===== config.mk =====
export PLATFORM = ihp-sg13g2
export DESIGN_NAME = classifier_scheduler
export DESIGN_NICKNAME = d
export VERILOG_FILES = /design/src/rtl/cls_sched_pkg.sv /design/src/rtl/rr_arbiter.sv /design/src/rtl/classifier_scheduler.sv
export SDC_FILE = /design/constraint.sdc
export NUM_CORES = 1
export LEC_CHECK = 0
export BUFFER_PORTS_ARGS = -buffer_cell sg13g2_buf_2
export CORE_UTILIZATION = 44
export CTS_CLUSTER_SIZE = 4
export DETAILED_ROUTE_END_ITERATION = 7
export PLACE_DENSITY = 0.74
export SLEW_MARGIN = 15
export SYNTH_ARGS = -nofsm -noshare
export SYNTH_HDL_FRONTEND = slang
export SYNTH_SLANG_ARGS = --single-unit

===== constraint.sdc =====
create_clock -name clk -period 1 [get_ports clk]
set_input_delay 0.15 -clock clk [delete_from_list [all_inputs] [get_ports clk]]
set_output_delay 0.15 -clock clk [all_outputs]
set_load 0.01 [all_outputs]

===== src/rtl/cls_sched_pkg.sv =====
// Shared types and constants for the classifier scheduler.
package cls_sched_pkg;

  localparam int CLASS_W = 2;
  localparam int PIXEL_W = 8;

  typedef enum logic [2:0] {
    S_IDLE,
    S_START,
    S_STREAM,
    S_WAIT,
    S_RESP
  } state_e;

  function automatic int pixel_count(input int image_size);
    return image_size * image_size;
  endfunction

endpackage


===== src/rtl/rr_arbiter.sv =====
// Round-robin arbiter: the search starts one past the last accepted grant.
module rr_arbiter #(
  parameter int NUM_REQ = 4
) (
  input  logic               clk,
  input  logic               rst,
  input  logic [NUM_REQ-1:0] req,
  input  logic               accept,
  output logic [NUM_REQ-1:0] grant
);

  localparam int IDX_W = (NUM_REQ > 1) ? $clog2(NUM_REQ) : 1;
  // Pointing at the last requester makes requester 0 the first candidate.
  localparam logic [IDX_W-1:0] LAST_RST = IDX_W'(NUM_REQ - 1);

  logic [IDX_W-1:0] last_q, last_d;
  logic [IDX_W-1:0] win_idx, cand_idx;
  logic             found;
  int               cand;

  always_comb begin
    grant    = '0;
    win_idx  = last_q;
    found    = 1'b0;
    cand     = 0;
    cand_idx = '0;
    for (int i = 1; i <= NUM_REQ; i++) begin
      cand = int'(last_q) + i;
      if (cand >= NUM_REQ) cand = cand - NUM_REQ;
      cand_idx = IDX_W'(cand);
      if (!found && req[cand_idx]) begin
        found   = 1'b1;
        win_idx = cand_idx;
      end
    end
    if (found) grant[win_idx] = 1'b1;
    last_d = (accept && found) ? win_idx : last_q;
  end

  always_ff @(posedge clk or posedge rst) begin
    if (rst) last_q <= LAST_RST;
    else     last_q <= last_d;
  end

endmodule


===== src/rtl/classifier_scheduler.sv =====
// Shares one image classifier between NUM_REQ requesters with round-robin grants.
// Optional WAIT watchdog enabled by defining CLS_SCHED_TIMEOUT_EN.
module classifier_scheduler
  import cls_sched_pkg::*;
#(
  parameter int NUM_REQ        = 4,
  parameter int IMAGE_SIZE     = 28,
  parameter int TIMEOUT_CYCLES = 4096
) (
  input  logic                       clk,
  input  logic                       rst,
  input  logic [NUM_REQ-1:0]         req_valid,
  input  logic [PIXEL_W*NUM_REQ-1:0] req_pixel,
  input  logic [NUM_REQ-1:0]         req_pixel_valid,
  output logic [NUM_REQ-1:0]         req_pixel_ready,
  output logic [NUM_REQ-1:0]         req_grant,
  output logic [NUM_REQ-1:0]         rsp_valid,
  output logic [CLASS_W-1:0]         rsp_class,
  output logic                       rsp_error,
  output logic                       cls_start,
  input  logic                       cls_ready,
  output logic [PIXEL_W-1:0]         cls_pixel,
  output logic                       cls_pixel_valid,
  input  logic                       cls_done,
  input  logic [CLASS_W-1:0]         cls_class,
  output logic                       cls_rst,
  output logic                       busy
);

  localparam int PIX_TOTAL = pixel_count(IMAGE_SIZE);
  localparam int CNT_W = ($clog2(PIX_TOTAL + 1) > 10) ? $clog2(PIX_TOTAL + 1) : 10;
  localparam logic [CNT_W-1:0] PIX_LAST = CNT_W'(PIX_TOTAL - 1);

  state_e               state_q, state_d;
  logic [NUM_REQ-1:0]   grant_q, grant_d;
  logic [NUM_REQ-1:0]   rsp_valid_q, rsp_valid_d;
  logic [CNT_W-1:0]     pix_cnt_q, pix_cnt_d;
  logic [CLASS_W-1:0]   rsp_class_q, rsp_class_d;
  logic                 cls_start_q, cls_start_d;
  logic                 busy_q, busy_d;

  logic [NUM_REQ-1:0]   arb_grant;
  logic                 arb_accept;
  logic                 in_stream;
  logic [PIXEL_W-1:0]   pix_lane [NUM_REQ];
  logic [PIXEL_W-1:0]   pix_sel;
  logic                 strobe_sel;

`ifdef CLS_SCHED_TIMEOUT_EN
  localparam int WD_W = $clog2(TIMEOUT_CYCLES + 1);
  localparam logic [WD_W-1:0] WD_LAST = WD_W'(TIMEOUT_CYCLES - 1);
  logic [WD_W-1:0] wd_q, wd_d;
  logic            rsp_error_q, rsp_error_d;
  logic            cls_rst_q, cls_rst_d;
`endif

  assign arb_accept = (state_q == S_IDLE) && cls_ready && (|req_valid);

  rr_arbiter #(.NUM_REQ(NUM_REQ)) u_arb (
    .clk    (clk),
    .rst    (rst),
    .req    (req_valid),
    .accept (arb_accept),
    .grant  (arb_grant)
  );

  for (genvar gi = 0; gi < NUM_REQ; gi++) begin : g_lane
    assign pix_lane[gi] = req_pixel[gi*PIXEL_W +: PIXEL_W];
  end

  // grant_q is one-hot, so OR-ing the selected lanes is a plain mux.
  always_comb begin
    pix_sel    = '0;
    strobe_sel = 1'b0;
    for (int k = 0; k < NUM_REQ; k++) begin
      if (grant_q[k]) begin
        pix_sel    = pix_sel | pix_lane[k];
        strobe_sel = strobe_sel | req_pixel_valid[k];
      end
    end
  end

  assign in_stream       = (state_q == S_STREAM);
  assign cls_pixel_valid = in_stream & strobe_sel;
  assign cls_pixel       = in_stream ? pix_sel : '0;
  assign req_pixel_ready = in_stream ? grant_q : '0;

  always_comb begin
    state_d     = state_q;
    grant_d     = grant_q;
    pix_cnt_d   = pix_cnt_q;
    rsp_class_d = rsp_class_q;
    rsp_valid_d = '0;
    cls_start_d = 1'b0;
`ifdef CLS_SCHED_TIMEOUT_EN
    wd_d        = wd_q;
    rsp_error_d = rsp_error_q;
    cls_rst_d   = 1'b0;
`endif
    case (state_q)
      S_IDLE: begin
        if (arb_accept) begin
          state_d     = S_START;
          grant_d     = arb_grant;
          cls_start_d = 1'b1;
        end
      end
      S_START: begin
        state_d   = S_STREAM;
        pix_cnt_d = '0;
`ifdef CLS_SCHED_TIMEOUT_EN
        wd_d      = '0;
`endif
      end
      S_STREAM: begin
        if (cls_pixel_valid) begin
          if (pix_cnt_q == PIX_LAST) begin
            state_d   = S_WAIT;
            pix_cnt_d = '0;
          end else begin
            pix_cnt_d = pix_cnt_q + CNT_W'(1);
          end
        end
      end
      S_WAIT: begin
        if (cls_done) begin
          state_d     = S_RESP;
          rsp_class_d = cls_class;
          rsp_valid_d = grant_q;
`ifdef CLS_SCHED_TIMEOUT_EN
          rsp_error_d = 1'b0;
        end else if (wd_q == WD_LAST) begin
          state_d     = S_RESP;
          rsp_class_d = '0;
          rsp_valid_d = grant_q;
          rsp_error_d = 1'b1;
          cls_rst_d   = 1'b1;
        end else begin
          wd_d = wd_q + WD_W'(1);
`endif
        end
      end
      S_RESP: begin
        state_d = S_IDLE;
        grant_d = '0;
      end
      default: begin
        state_d = S_IDLE;
        grant_d = '0;
      end
    endcase
    busy_d = (state_d != S_IDLE);
  end

  always_ff @(posedge clk or posedge rst) begin
    if (rst) begin
      state_q     <= S_IDLE;
      grant_q     <= '0;
      rsp_valid_q <= '0;
      pix_cnt_q   <= '0;
      rsp_class_q <= '0;
      cls_start_q <= 1'b0;
      busy_q      <= 1'b0;
`ifdef CLS_SCHED_TIMEOUT_EN
      wd_q        <= '0;
      rsp_error_q <= 1'b0;
      cls_rst_q   <= 1'b0;
`endif
    end else begin
      state_q     <= state_d;
      grant_q     <= grant_d;
      rsp_valid_q <= rsp_valid_d;
      pix_cnt_q   <= pix_cnt_d;
      rsp_class_q <= rsp_class_d;
      cls_start_q <= cls_start_d;
      busy_q      <= busy_d;
`ifdef CLS_SCHED_TIMEOUT_EN
      wd_q        <= wd_d;
      rsp_error_q <= rsp_error_d;
      cls_rst_q   <= cls_rst_d;
`endif
    end
  end

  assign req_grant = grant_q;
  assign rsp_valid = rsp_valid_q;
  assign rsp_class = rsp_class_q;
  assign cls_start = cls_start_q;
  assign busy      = busy_q;
`ifdef CLS_SCHED_TIMEOUT_EN
  assign rsp_error = rsp_error_q;
  assign cls_rst   = cls_rst_q;
`else
  assign rsp_error = 1'b0;
  assign cls_rst   = 1'b0;
`endif

endmodule


==> reports/qor.yml, run 1 <==
placement:
  globalplace.congestion: 0.4992
  post-dp-hpwl_mm: 5.782
  portBuffers: 70
  placed_area_mm2: 0.003687
final_layout:
  layout-drive-gt1-share_pct: 41.16
  diodes: 0
  layout.nets: 358
  area_growth_pct: 53.45
  final_area_mm2: 0.004193
  regArea_mm2: 0.001330
  final_common_cell: "buf_2"
  fill_cells: 293
  layout_common_cells: "buf_2, buf_1, dfrbpq_1"
  multi_input_area_mm2: 0.001384
pwr:
  vdd_ir_drop_max_mv: 11.86
  p_leak_nw: 137.1
  power_density_mw_per_mm2: 1218
  power_mw: 5.107
global_routing:
  gr-usage-all-layers_pct: 8.378
  antenna_found_initial: 0
  grt_max_degree: 9
  grt_pass1_wl_mm: 11.79
  grt-ovfl-total: 0
  grt_pass1_vias: 1755
timing:
  setup_viol: 26
  fin_skew_ns: 0.006445
  layout_setup_ws_ns: -0.08242
  fin_crit_sh_pct: 108.2
  fmax_ghz: 0.9239
  tightest_slew_ns: 0.2288
  drv_slew: 0
  hold_violations: 0
  fin_setup_tns_ns: -1.088
  slew_headroom_pct: 90.88
  rsz0062_at_grt: "yes"
  drv_fanout: 0
  period_needed_ns: 1.082
routing:
  wl_per_cell_um: 24.75
  wl_metal4_um: 285
  vias: 1795
  wl_metal2_mm: 4.599
  wl_metal3_mm: 2.812
  vias_per_cell: 5.772
  drtIter0Drc: 105
  ant_nets: 0
  wirelength_mm: 7.697
  drt-pass1-iter-count: 4
  drc: 0
worst_setup_path:
  cp_slowest_cell: "dfrbpq_2"
  crit_path_end_kind: "primary output"
  critPathTopFamily: "simple AND/OR/NAND/NOR gates"
  worstPathCellList: "nor2b_2 > and2_2 > buf_1 > and2_2 > buf_8"
  cp.required_ns: 0.85
  start_kind: "register"
  cpPeakStageDelay_ns: 0.19
  crit_arrival_ns: 0.93
  cpMostUsedCell: "and2_2"
  critPathBufInv: 2
  worstSetupPathType: "register to primary output"
  critPathMaxFanout: 4
floorplan:
  core-area_mm2: 0.005915
  tap_cells: 0
  dieWidth_um: 113.8
  die_y_um: 113.8
  placement_rows: 20
  ios: 73
  die-area_mm2: 0.01295
  initial_core_util_pct: 46.20
status:
  status: "finished with violations"
  violations: "setup timing"
worst_hold_path:
  hp-class: "input pin to register"
job:
  drv_cap: 0
clocking:
  clk_pin_slew_ns: 0.05
  cts_tree: "done"
  cts_buffers: 5
  hold_buffers: 0
  htreeDepth: 2
  clock_sinks: 27
  clock_latency_ns: 0.20
  cts_max_path_buffers: 2
  clockRootBuffer: "buf_4"
synthesis:
  synth-seq-area-share_pct: 48.42
  synth_area_mm2: 0.002732
  yosys_register_bits: 27
  synth_area_per_cell_um2: 15.61
  synth.distinct_cells: 30
  netlist_instances: 175
  yosys_warnings: 1
[final timing paths]
path | slack (ns) | to | cells past startpoint | from
worst min register to register | 0.32 | rsp_class[1] | 1 | rsp_class[1]
max in group asynchronous | 0.51 | req_grant[3] | 3 | rst
worst max-delay path | -0.08 | cls_pixel_valid | 5 | state_q[1]
worst max register to register | -0.08 | pix_cnt_q[1] | 8 | req_grant[3]
min in group asynchronous | 0.19 | cls_start | 2 | rst
worst min-delay path | 0.15 | rsp_class[0] | 2 | cls_class[0]
[sequential cells by signal, indices dropped and copies added (netlist names)]
register and flops:
busy 1, cls_start 1, pix_cnt_q 10, req_grant 4
rsp_class 2, rsp_valid 4, state_q 3, u_arb.last_q 2
[power breakdown]
part | internal, mW | switching (mW) | total [mW]
combinational | 1.37 | 1.32 | 2.69
sequential | 1.89 | 0.116 | 2.00
clock | 0.188 | 0.225 | 0.413
[stage by stage]
stage                     hold WS (ns)  utilization [%]  instances  setup WS, ns
after floorplan                 0.2792                -        176       0.01157
after global placement          0.3046            62.33        285     -0.009659
after detailed placement        0.3121            62.33        285      -0.05831
after CTS                       0.1494            68.74        304      -0.05448
after global routing            0.1437            70.89        311       -0.1438
final                           0.1528            70.89        311      -0.08242
[kinds of logic after synthesis]
logic type / Yosys count / synth area share [%]
simple gates: 76 / 25.11
compound gates: 45 / 16.98
flops: 27 / 48.42
buf+inv: 17 / 4.052
xor+xnor: 6 / 3.188
mux: 3 / 1.993
other cells: 1 / 0.2657
[cell usage after synthesis (all sizes together)]
library cell  number  area share, %
nand3b             1           0.46
and3               1           0.46
nand4              4            1.6
inv                8            1.6
mux2               3            2.0
and4               2            1.1
nand2b             1           0.33
nor3               1           0.33
nand2             17            4.5
a21oi             11            3.9
nor2              13            3.7
a221oi             1           0.53
nor4               2           0.80
buf                9            2.5
and2              12            4.0
nor2b              7            2.5
tielo              1           0.27
xnor2              3            1.6
or4                2            1.1
a22oi             19            7.5
or2                2           0.66
nand3             11            3.7
o21ai             11            3.7
xor2               3            1.6
a21o               3            1.4
dfrbpq            27             48
[final cells by class]
type / instances / share of cell area, %
repair buffers: 138 / 31.98
clock inverters: 1 / 0.1298
multi-input cells: 130 / 33.02
flip-flops and latches: 27 / 31.72
clock buffers: 5 / 1.731
inverters: 8 / 1.082
tie cells: 2 / 0.3462
[metal layers]
metal   track usage [%]  up-vias  share of wire (%)
Metal5                0        -                  0
Metal4                0        0                3.7
Metal3            10.85       59                 37
Metal2            24.34      819                 60
Metal1                -      917                  -
[what timing repair did]
action                                  4_1_cts  5_1_grt
endpoints found under the setup margin       18       33
pin swaps                                    10       21
gates resized for setup                      40       16
setup buffers                                14        7
Note: power is estimated with default switching activity, not from simulation.
==> run 2, diff against run 1 <==
ABC_AREA = 1   (was unset)
CORE_UTILIZATION = 45   (was 44)
==> run 2 against run 1 <==
Against the previous run: the run still ends with setup timing unresolved; hold slack worse by 0.0090 ns; non-clock buffer count rose by 19; critical path type is now register to register; largest cell class unchanged; critical path depth increased by 5.
==> reports/qor.yml, run 2 <==
synthesis:
  yosysMostFrequentCell: "nand2_1"  # was dfrbpq_1
  synth_comb_area_leader: "simple AND/OR/NAND/NOR gates"  # unchanged
  yosys.area_share.simple_pct: 31.55  # was 25.11%
  synth_compound_area_share_pct: 12.98  # was 16.98%
  synthTopCellsByArea: "dfrbpq_1, nand2_1, nor2_1, inv_1, nand3_1"  # was dfrbpq_1, a22oi_1, nand2_1, and2_1, nand3_1
  synth-seq-area-share_pct: 43.39  # was 48.42%
  ys_top_cells_by_count: "nand2_1, inv_1, nor2_1"  # was dfrbpq_1, a22oi_1, nand2_1
  synthMuxAreaShare_pct: 1.190  # was 1.993%
  synth.distinct_cells: 25  # was 30
  ys.flop_type: "dfrbpq_1"  # unchanged
  synth_xor_area_share_pct: 0.9524  # was 3.188%
  synth_area_per_cell_um2: 12.92  # was 15.61 um^2
  synth_area_mm2: 0.003048  # was 0.002732 mm^2
  yosys_warnings: 1  # unchanged
  yosys_register_bits: 27  # unchanged
  synth_top_area_cell: "dfrbpq_1"  # unchanged
  netlist_instances: 236  # was 175
  yosysTopAreaCellShare_pct: 43.39  # was 48.42%
routing:
  drt-pass1-iter-count: 4  # unchanged
  vias: 2064  # was 1795
  drtIter0Drc: 86  # was 105
  vias_per_cell: 5.252  # was 5.772
  wirelength_mm: 8.223  # was 7.697 mm
  ant_nets: 0  # unchanged
  wl_per_cell_um: 20.92  # was 24.75 um
  drc: 0  # unchanged
timing:
  drv_slew: 0  # unchanged
  fmax_ghz: 0.8473  # was 0.9239 GHz
  tightest_slew_ns: 0.2555  # was 0.2288 ns
  setup_viol: 28  # was 26
  fin_skew_ns: 0.005302  # was 0.006445 ns
  layout_setup_ws_ns: -0.1803  # was -0.08242 ns
  period_needed_ns: 1.180  # was 1.082 ns
  rsz0062_at_grt: "yes"  # unchanged
  drv_fanout: 0  # unchanged
  slew_headroom_pct: 89.81  # was 90.88%
  hold_violations: 0  # unchanged
  fin_crit_sh_pct: 118.0  # was 108.2%
clocking:
  cts_tree: "done"  # unchanged
  cts_buffers: 5  # unchanged
  cts_max_path_buffers: 2  # unchanged
  clk_pin_slew_ns: 0.05  # about the same
  clock_sinks: 27  # unchanged
  clock_latency_ns: 0.19  # was 0.20 ns
  hold_buffers: 0  # unchanged
  htreeDepth: 2  # unchanged
  clockRootBuffer: "buf_4"  # unchanged
global_routing:
  grt_pass1_wl_mm: 12.00  # was 11.79 mm
  grt_max_degree: 9  # unchanged
  gr-usage-all-layers_pct: 7.643  # was 8.378%
  grt-ovfl-total: 0  # unchanged
  grt_pass1_vias: 2032  # was 1755
  antenna_found_initial: 0  # unchanged
job:
  drv_cap: 0  # unchanged
floorplan:
  dieWidth_um: 117.3  # was 113.8 um
  core-area_mm2: 0.006477  # was 0.005915 mm^2
  ios: 73  # unchanged
  tap_cells: 0  # unchanged
  die_y_um: 117.3  # was 113.8 um
  placement_rows: 21  # was 20
  initial_core_util_pct: 47.06  # was 46.20%
  die-area_mm2: 0.01376  # was 0.01295 mm^2
placement:
  post-dp-hpwl_mm: 6.122  # was 5.782 mm
  place_inst: 360  # was 285
  globalplace.congestion: 0.6018  # was 0.4992
  placed_area_mm2: 0.004088  # was 0.003687 mm^2
  dp_slack_ns: -0.1254  # was -0.05831 ns
  portBuffers: 70  # unchanged
worst_setup_path:
  worstSetupStartpoint: "u_arb.last_q[0]"  # was state_q[1]
  start_kind: "register"  # unchanged
  worstSetupPathType: "register to register"  # was register to primary output
  crit_arrival_ns: 1.26  # was 0.93 ns
  cp.required_ns: 1.08  # was 0.85 ns
  r2r-start: "u_arb.last_q[0]"  # was req_grant[3]
  critPathMaxFanout: 6  # was 4
  crit_path_end_kind: "register"  # was primary output
  rrSetupSlack_ns: -0.18  # was -0.08 ns
pwr:
  power_frac_seq_pct: 71.8  # was 39.2%
  p_sw_uw: 289.8  # was 1.660 mW
  vdd_ir_drop_max_mv: 4.803  # was 11.86 mV
  combPwrFrac_pct: 7.2  # was 52.7%
  clockPowerShare_pct: 21.0  # was 8.1%
  p_leak_nw: 139.6  # was 137.1 nW
  internal_power_mw: 1.698  # was 3.447 mW
  p_sw_share_pct: 14.58  # was 32.51%
  power_density_mw_per_mm2: 412.3  # was 1218 mW/mm^2
final_layout:
  layout-drive-gt1-share_pct: 39.95  # was 41.16%
  layout_common_cells: "buf_2, buf_1, inv_1"  # was buf_2, buf_1, dfrbpq_1
  area_growth_pct: 58.15  # was 53.45%
  fill_cells: 310  # was 293
  largest_register: "pix_cnt_q"  # unchanged
  diodes: 0  # unchanged
  final_area_mm2: 0.004821  # was 0.004193 mm^2
  final_common_cell: "buf_2"  # unchanged
  layout.nets: 439  # was 358
  layoutNonFillerInstCount: 393  # was 311
  largest_reg_flops: 10  # unchanged
status:
  status: "finished with violations"  # unchanged
  violations: "setup timing"  # unchanged
worst_hold_path:
  worstHoldStart: "cls_class[1]"  # was cls_class[0]
  hp-class: "input pin to register"  # unchanged
## run 2: changes by cell type after synthesis, sizes merged, moves of 4 or more
cell and delta:
a221oi +8, a22oi -18, and2 -12, inv +30, nand2 +31, nand2b +4, nand3 +6, nor2 +22
nor2b -4, nor3 +7, o21ai +4
## run 2: worst max-delay path: stages, from the launching register on
cell	delay, ns
dfrbpq_2	0.23
buf_8	0.09
xnor2_1	0.13
nor2_2	0.06
nor2_2	0.15
buf_1	0.11
nand3_1	0.07
nand3_1	0.06
nand2_2	0.07
nand3_1	0.05
nand2_1	0.04
## run 2: worst paths after layout
path	endpoint	cells after the start
setup / recovery	req_grant[3]	10
hold / removal	rsp_class[1]	2
setup reg to reg	req_grant[3]	10
hold reg to reg	pix_cnt_q[3]	2
max in group asynchronous	pix_cnt_q[6]	3
min in group asynchronous	pix_cnt_q[9]	2
## run 2: cell families after synthesis
family / Yosys count
muxes: 2
DFF: 27
xor gates and xnor gates: 2
buffers and inverters: 46
and+or+nand+nor: 120
other: 1
AOI/OAI and AO/OA: 38
## run 2: metrics by stage
stage | power, mW | utilization (%) | TNS, ns | hold slack (ns)
after CTS | 1.985 | 69.44 | -1.945 | 0.1354
after detailed placement | 1.575 | 63.11 | -0.8468 | 0.2872
after global placement | 1.571 | 63.11 | -0.6139 | 0.2776
final | 1.988 | 74.43 | -2.635 | 0.1439
after global routing | 2.041 | 74.43 | -4.911 | 0.1362
after floorplan | 1.495 | - | -0.006899 | 0.2644
## run 2: per-layer routing
| layer | vias to the layer above | wire, um | global-route usage (%) |
|---|---|---|---|
| Metal4 | 0 | 175 | 0 |
| Metal3 | 40 | 3788 | 12.85 |
| Metal2 | 924 | 4259 | 18.40 |
| Metal1 | 1100 | - | - |
| Metal5 | - | 0 | 0 |
## run 2: cell type report
type	count	area, um^2	area share, %
timing repair buffer	157	1524	31.61
clock buffer	6	79.83	1.656
sequential	27	1330	27.59
clock inverter	1	5.443	0.1129
multi-input combinational	162	1642	34.06
tie	2	14.52	0.3011
inverter	38	225.0	4.667
## run 2: what timing repair did
| item | CTS | global route |
|---|---|---|
| pin swaps | 16 | 20 |
| gates resized for setup | 51 | 36 |
| setup buffers | 13 | 14 |
| hold endpoints to repair | 0 | 0 |
| endpoints found under the setup margin | 28 | 34 |
## run 2: power by group through the flow
stage	logic, mW	registers (mW)	clock network, mW
finish	0.143	1.43	0.417
global placement	0.125	1.45	0
floorplan	0.0481	1.45	0
detailed placement	0.129	1.45	0
global route	0.156	1.42	0.460
CTS	0.134	1.43	0.425
==> run 3, diff against run 2 <==
SETUP_SLACK_MARGIN = 0.15   (was unset)
==> run 3 against run 2 <==
Against the previous run: the flow still finishes with violations (setup timing); critical path type unchanged; highest routed layer unchanged; cell count shrank 1.8%; register-to-register slack worse by 0.03 ns; non-clock buffer count fell by 7; die area stayed put; first-iteration DRC count grew 33%.
==> reports/qor.yml, run 3 (synthesis results as in run 2) <==
clocking:
  cts_buffers: 5  # unchanged
  cts_max_path_buffers: 2  # unchanged
  clockRootBuffer: "buf_4"  # unchanged
  htreeDepth: 2  # unchanged
  clock_sinks: 27  # unchanged
  clk_pin_slew_ns: 0.05  # about the same
  clock_latency_ns: 0.20  # was 0.19 ns
  cts_tree: "done"  # unchanged
pwr:
  combPwrFrac_pct: 7.3  # was 7.2%
  power_density_mw_per_mm2: 405.2  # was 412.3 mW/mm^2
  internal_power_mw: 1.701  # was 1.698 mW
  p_sw_uw: 299.7  # was 289.8 uW
  power_mw: 2.001  # was 1.988 mW
  power_frac_seq_pct: 71.3  # was 71.8%
  clockPowerShare_pct: 21.4  # was 21.0%
  p_sw_share_pct: 14.98  # was 14.58%
  vdd_ir_drop_max_mv: 4.433  # was 4.803 mV
  p_leak_nw: 143.4  # was 139.6 nW
floorplan:
  initial_core_util_pct: 47.06  # unchanged
  core-area_mm2: 0.006477  # unchanged
  ios: 73  # unchanged
  die_y_um: 117.3  # unchanged
  placement_rows: 21  # unchanged
  tap_cells: 0  # unchanged
  dieWidth_um: 117.3  # unchanged
  die-area_mm2: 0.01376  # unchanged
final_layout:
  largest_register: "pix_cnt_q"  # unchanged
  final_common_cell: "buf_2"  # unchanged
  layout_common_cells: "buf_2, buf_1, nand2_1"  # was buf_2, buf_1, inv_1
  layout-drive-gt1-share_pct: 44.30  # was 39.95%
  area_growth_pct: 62.02  # was 58.15%
  layoutNonFillerInstCount: 386  # was 393
  layout.nets: 432  # was 439
  final_area_mm2: 0.004939  # was 0.004821 mm^2
  largest_reg_flops: 10  # unchanged
  diodes: 0  # unchanged
global_routing:
  grt-ovfl-total: 0  # unchanged
  grt_max_degree: 9  # unchanged
  antenna_found_initial: 0  # unchanged
  gr-usage-all-layers_pct: 8.051  # was 7.643%
  busiest_layer: "Metal2"  # unchanged
  metal3_usage_pct: 12.70  # was 12.85%
  grt.metal4_usage_pct: 0.1383  # was 0%
  grt_util_metal2_pct: 20.37  # was 18.40%
  grt_pass1_wl_mm: 12.54  # was 12.00 mm
  grt_pass1_vias: 2089  # was 2032
timing:
  drv_fanout: 0  # unchanged
  holdWs_ns: 0.1409  # was 0.1439 ns
  setup_viol: 29  # was 28
  drv_slew: 0  # unchanged
  hold_violations: 0  # unchanged
  tightest_slew_ns: 0.2100  # was 0.2555 ns
  layout_setup_ws_ns: -0.2131  # was -0.1803 ns
  slew_headroom_pct: 91.62  # was 89.81%
  fin_skew_ns: 0.003931  # was 0.005302 ns
  fin_crit_sh_pct: 121.3  # was 118.0%
  fmax_ghz: 0.8244  # was 0.8473 GHz
  rsz0062_at_grt: "yes"  # unchanged
  period_needed_ns: 1.213  # was 1.180 ns
routing:
  vias_per_cell: 5.262  # was 5.252
  wl_metal3_mm: 3.615  # was 3.788 mm
  wl_metal2_mm: 4.633  # was 4.259 mm
  ant_nets: 0  # unchanged
  wl_per_cell_um: 21.88  # was 20.92 um
  wl_metal4_um: 196  # was 175 um
  wirelength_mm: 8.444  # was 8.223 mm
  drtIter0Drc: 114  # was 86
  vias: 2031  # was 2064
  drc: 0  # unchanged
  drt-pass1-iter-count: 4  # unchanged
worst_setup_path:
  start_kind: "register"  # unchanged
  cp.required_ns: 1.08  # about the same
  crit_arrival_ns: 1.29  # was 1.26 ns
  crit_path_end_kind: "register"  # unchanged
  critPathMaxFanout: 6  # unchanged
  worstSetupPathType: "register to register"  # unchanged
placement:
  placed_area_mm2: 0.004124  # was 0.004088 mm^2
  post-dp-hpwl_mm: 6.158  # was 6.122 mm
  globalplace.congestion: 0.6156  # was 0.6018
  dp_slack_ns: -0.1650  # was -0.1254 ns
  place_inst: 349  # was 360
  portBuffers: 70  # unchanged
worst_hold_path:
  hp-class: "input pin to register"  # unchanged
status:
  status: "finished with violations"  # unchanged
  violations: "setup timing"  # unchanged
job:
  drv_cap: 0  # unchanged
-- run 3: cell count changes in the layout (fill, tap and decap cells not counted), moves of 4 or more --
cell	delta
nand2_2	-6
nand2_1	+6
dfrbpq_1	-4
buf_2	+7
buf_8	+8
buf_1	-21
dfrbpq_2	+4
-- run 3: metrics by stage --
| step | setup TNS [ns] | utilization (%) |
|---|---|---|
| after floorplan | -0.006725 | - |
| after global placement | -0.4275 | 63.67 |
| after detailed placement | -0.8343 | 63.67 |
| after CTS | -2.683 | 70.42 |
| after global routing | -5.919 | 76.25 |
| final | -3.064 | 76.25 |
-- run 3: timing repair --
| item | CTS | global route |
|---|---|---|
| pin swaps | 10 | 16 |
| resized for setup | 41 | 52 |
| setup buffers | 16 | 14 |
| hold buffers | 0 | 0 |
| setup endpoints to repair | 37 | 38 |
-- run 3: power groups by stage --
stage / registers [mW] / clock network, mW / logic (mW)
2_1_floorplan: 1.45 / 0 / 0.0495
3_3_place_gp: 1.45 / 0 / 0.129
3_5_place_dp: 1.45 / 0 / 0.133
4_1_cts: 1.43 / 0.441 / 0.137
5_1_grt: 1.43 / 0.467 / 0.159
6_report: 1.43 / 0.428 / 0.145
-- run 3: metal layers --
layer	part of all wire [%]	vias to the layer above
Metal5	0	-
Metal4	2.3	0
Metal3	43	38
Metal2	55	913
Metal1	-	1080
-- run 3: final timing paths --
check                                start               to  slack, ns  cells past startpoint
setup / recovery           u_arb.last_q[0]     req_grant[3]      -0.21                     10
hold / removal                cls_class[0]     rsp_class[0]       0.14                      2
setup reg to reg           u_arb.last_q[0]     req_grant[3]      -0.21                     10
hold reg to reg               pix_cnt_q[3]     pix_cnt_q[3]       0.29                      2
max in group asynchronous              rst  u_arb.last_q[1]       0.44                      3
min in group asynchronous              rst     rsp_class[0]       0.32                      2
-- run 3: worst max-delay path, cell delays in order (launching register included) --
cell      delay [ns]
dfrbpq_2        0.22
buf_8           0.08
xnor2_1         0.16
nor2_2          0.07
nor2_2          0.13
nand2_2         0.07
nand2b_1        0.05
nand3_1         0.09
nand2_2         0.06
nand3_1         0.11
nand2_1         0.06
-- run 3: area by class of cell --
class	count	area (um^2)
repair buffers	150	1640
multi-input cells	162	1626
fillers	276	1539
flip-flops and latches	27	1337
inverters	38	235.9
clock buffers	6	79.83
tie cells	2	14.52
clock inverters	1	5.443
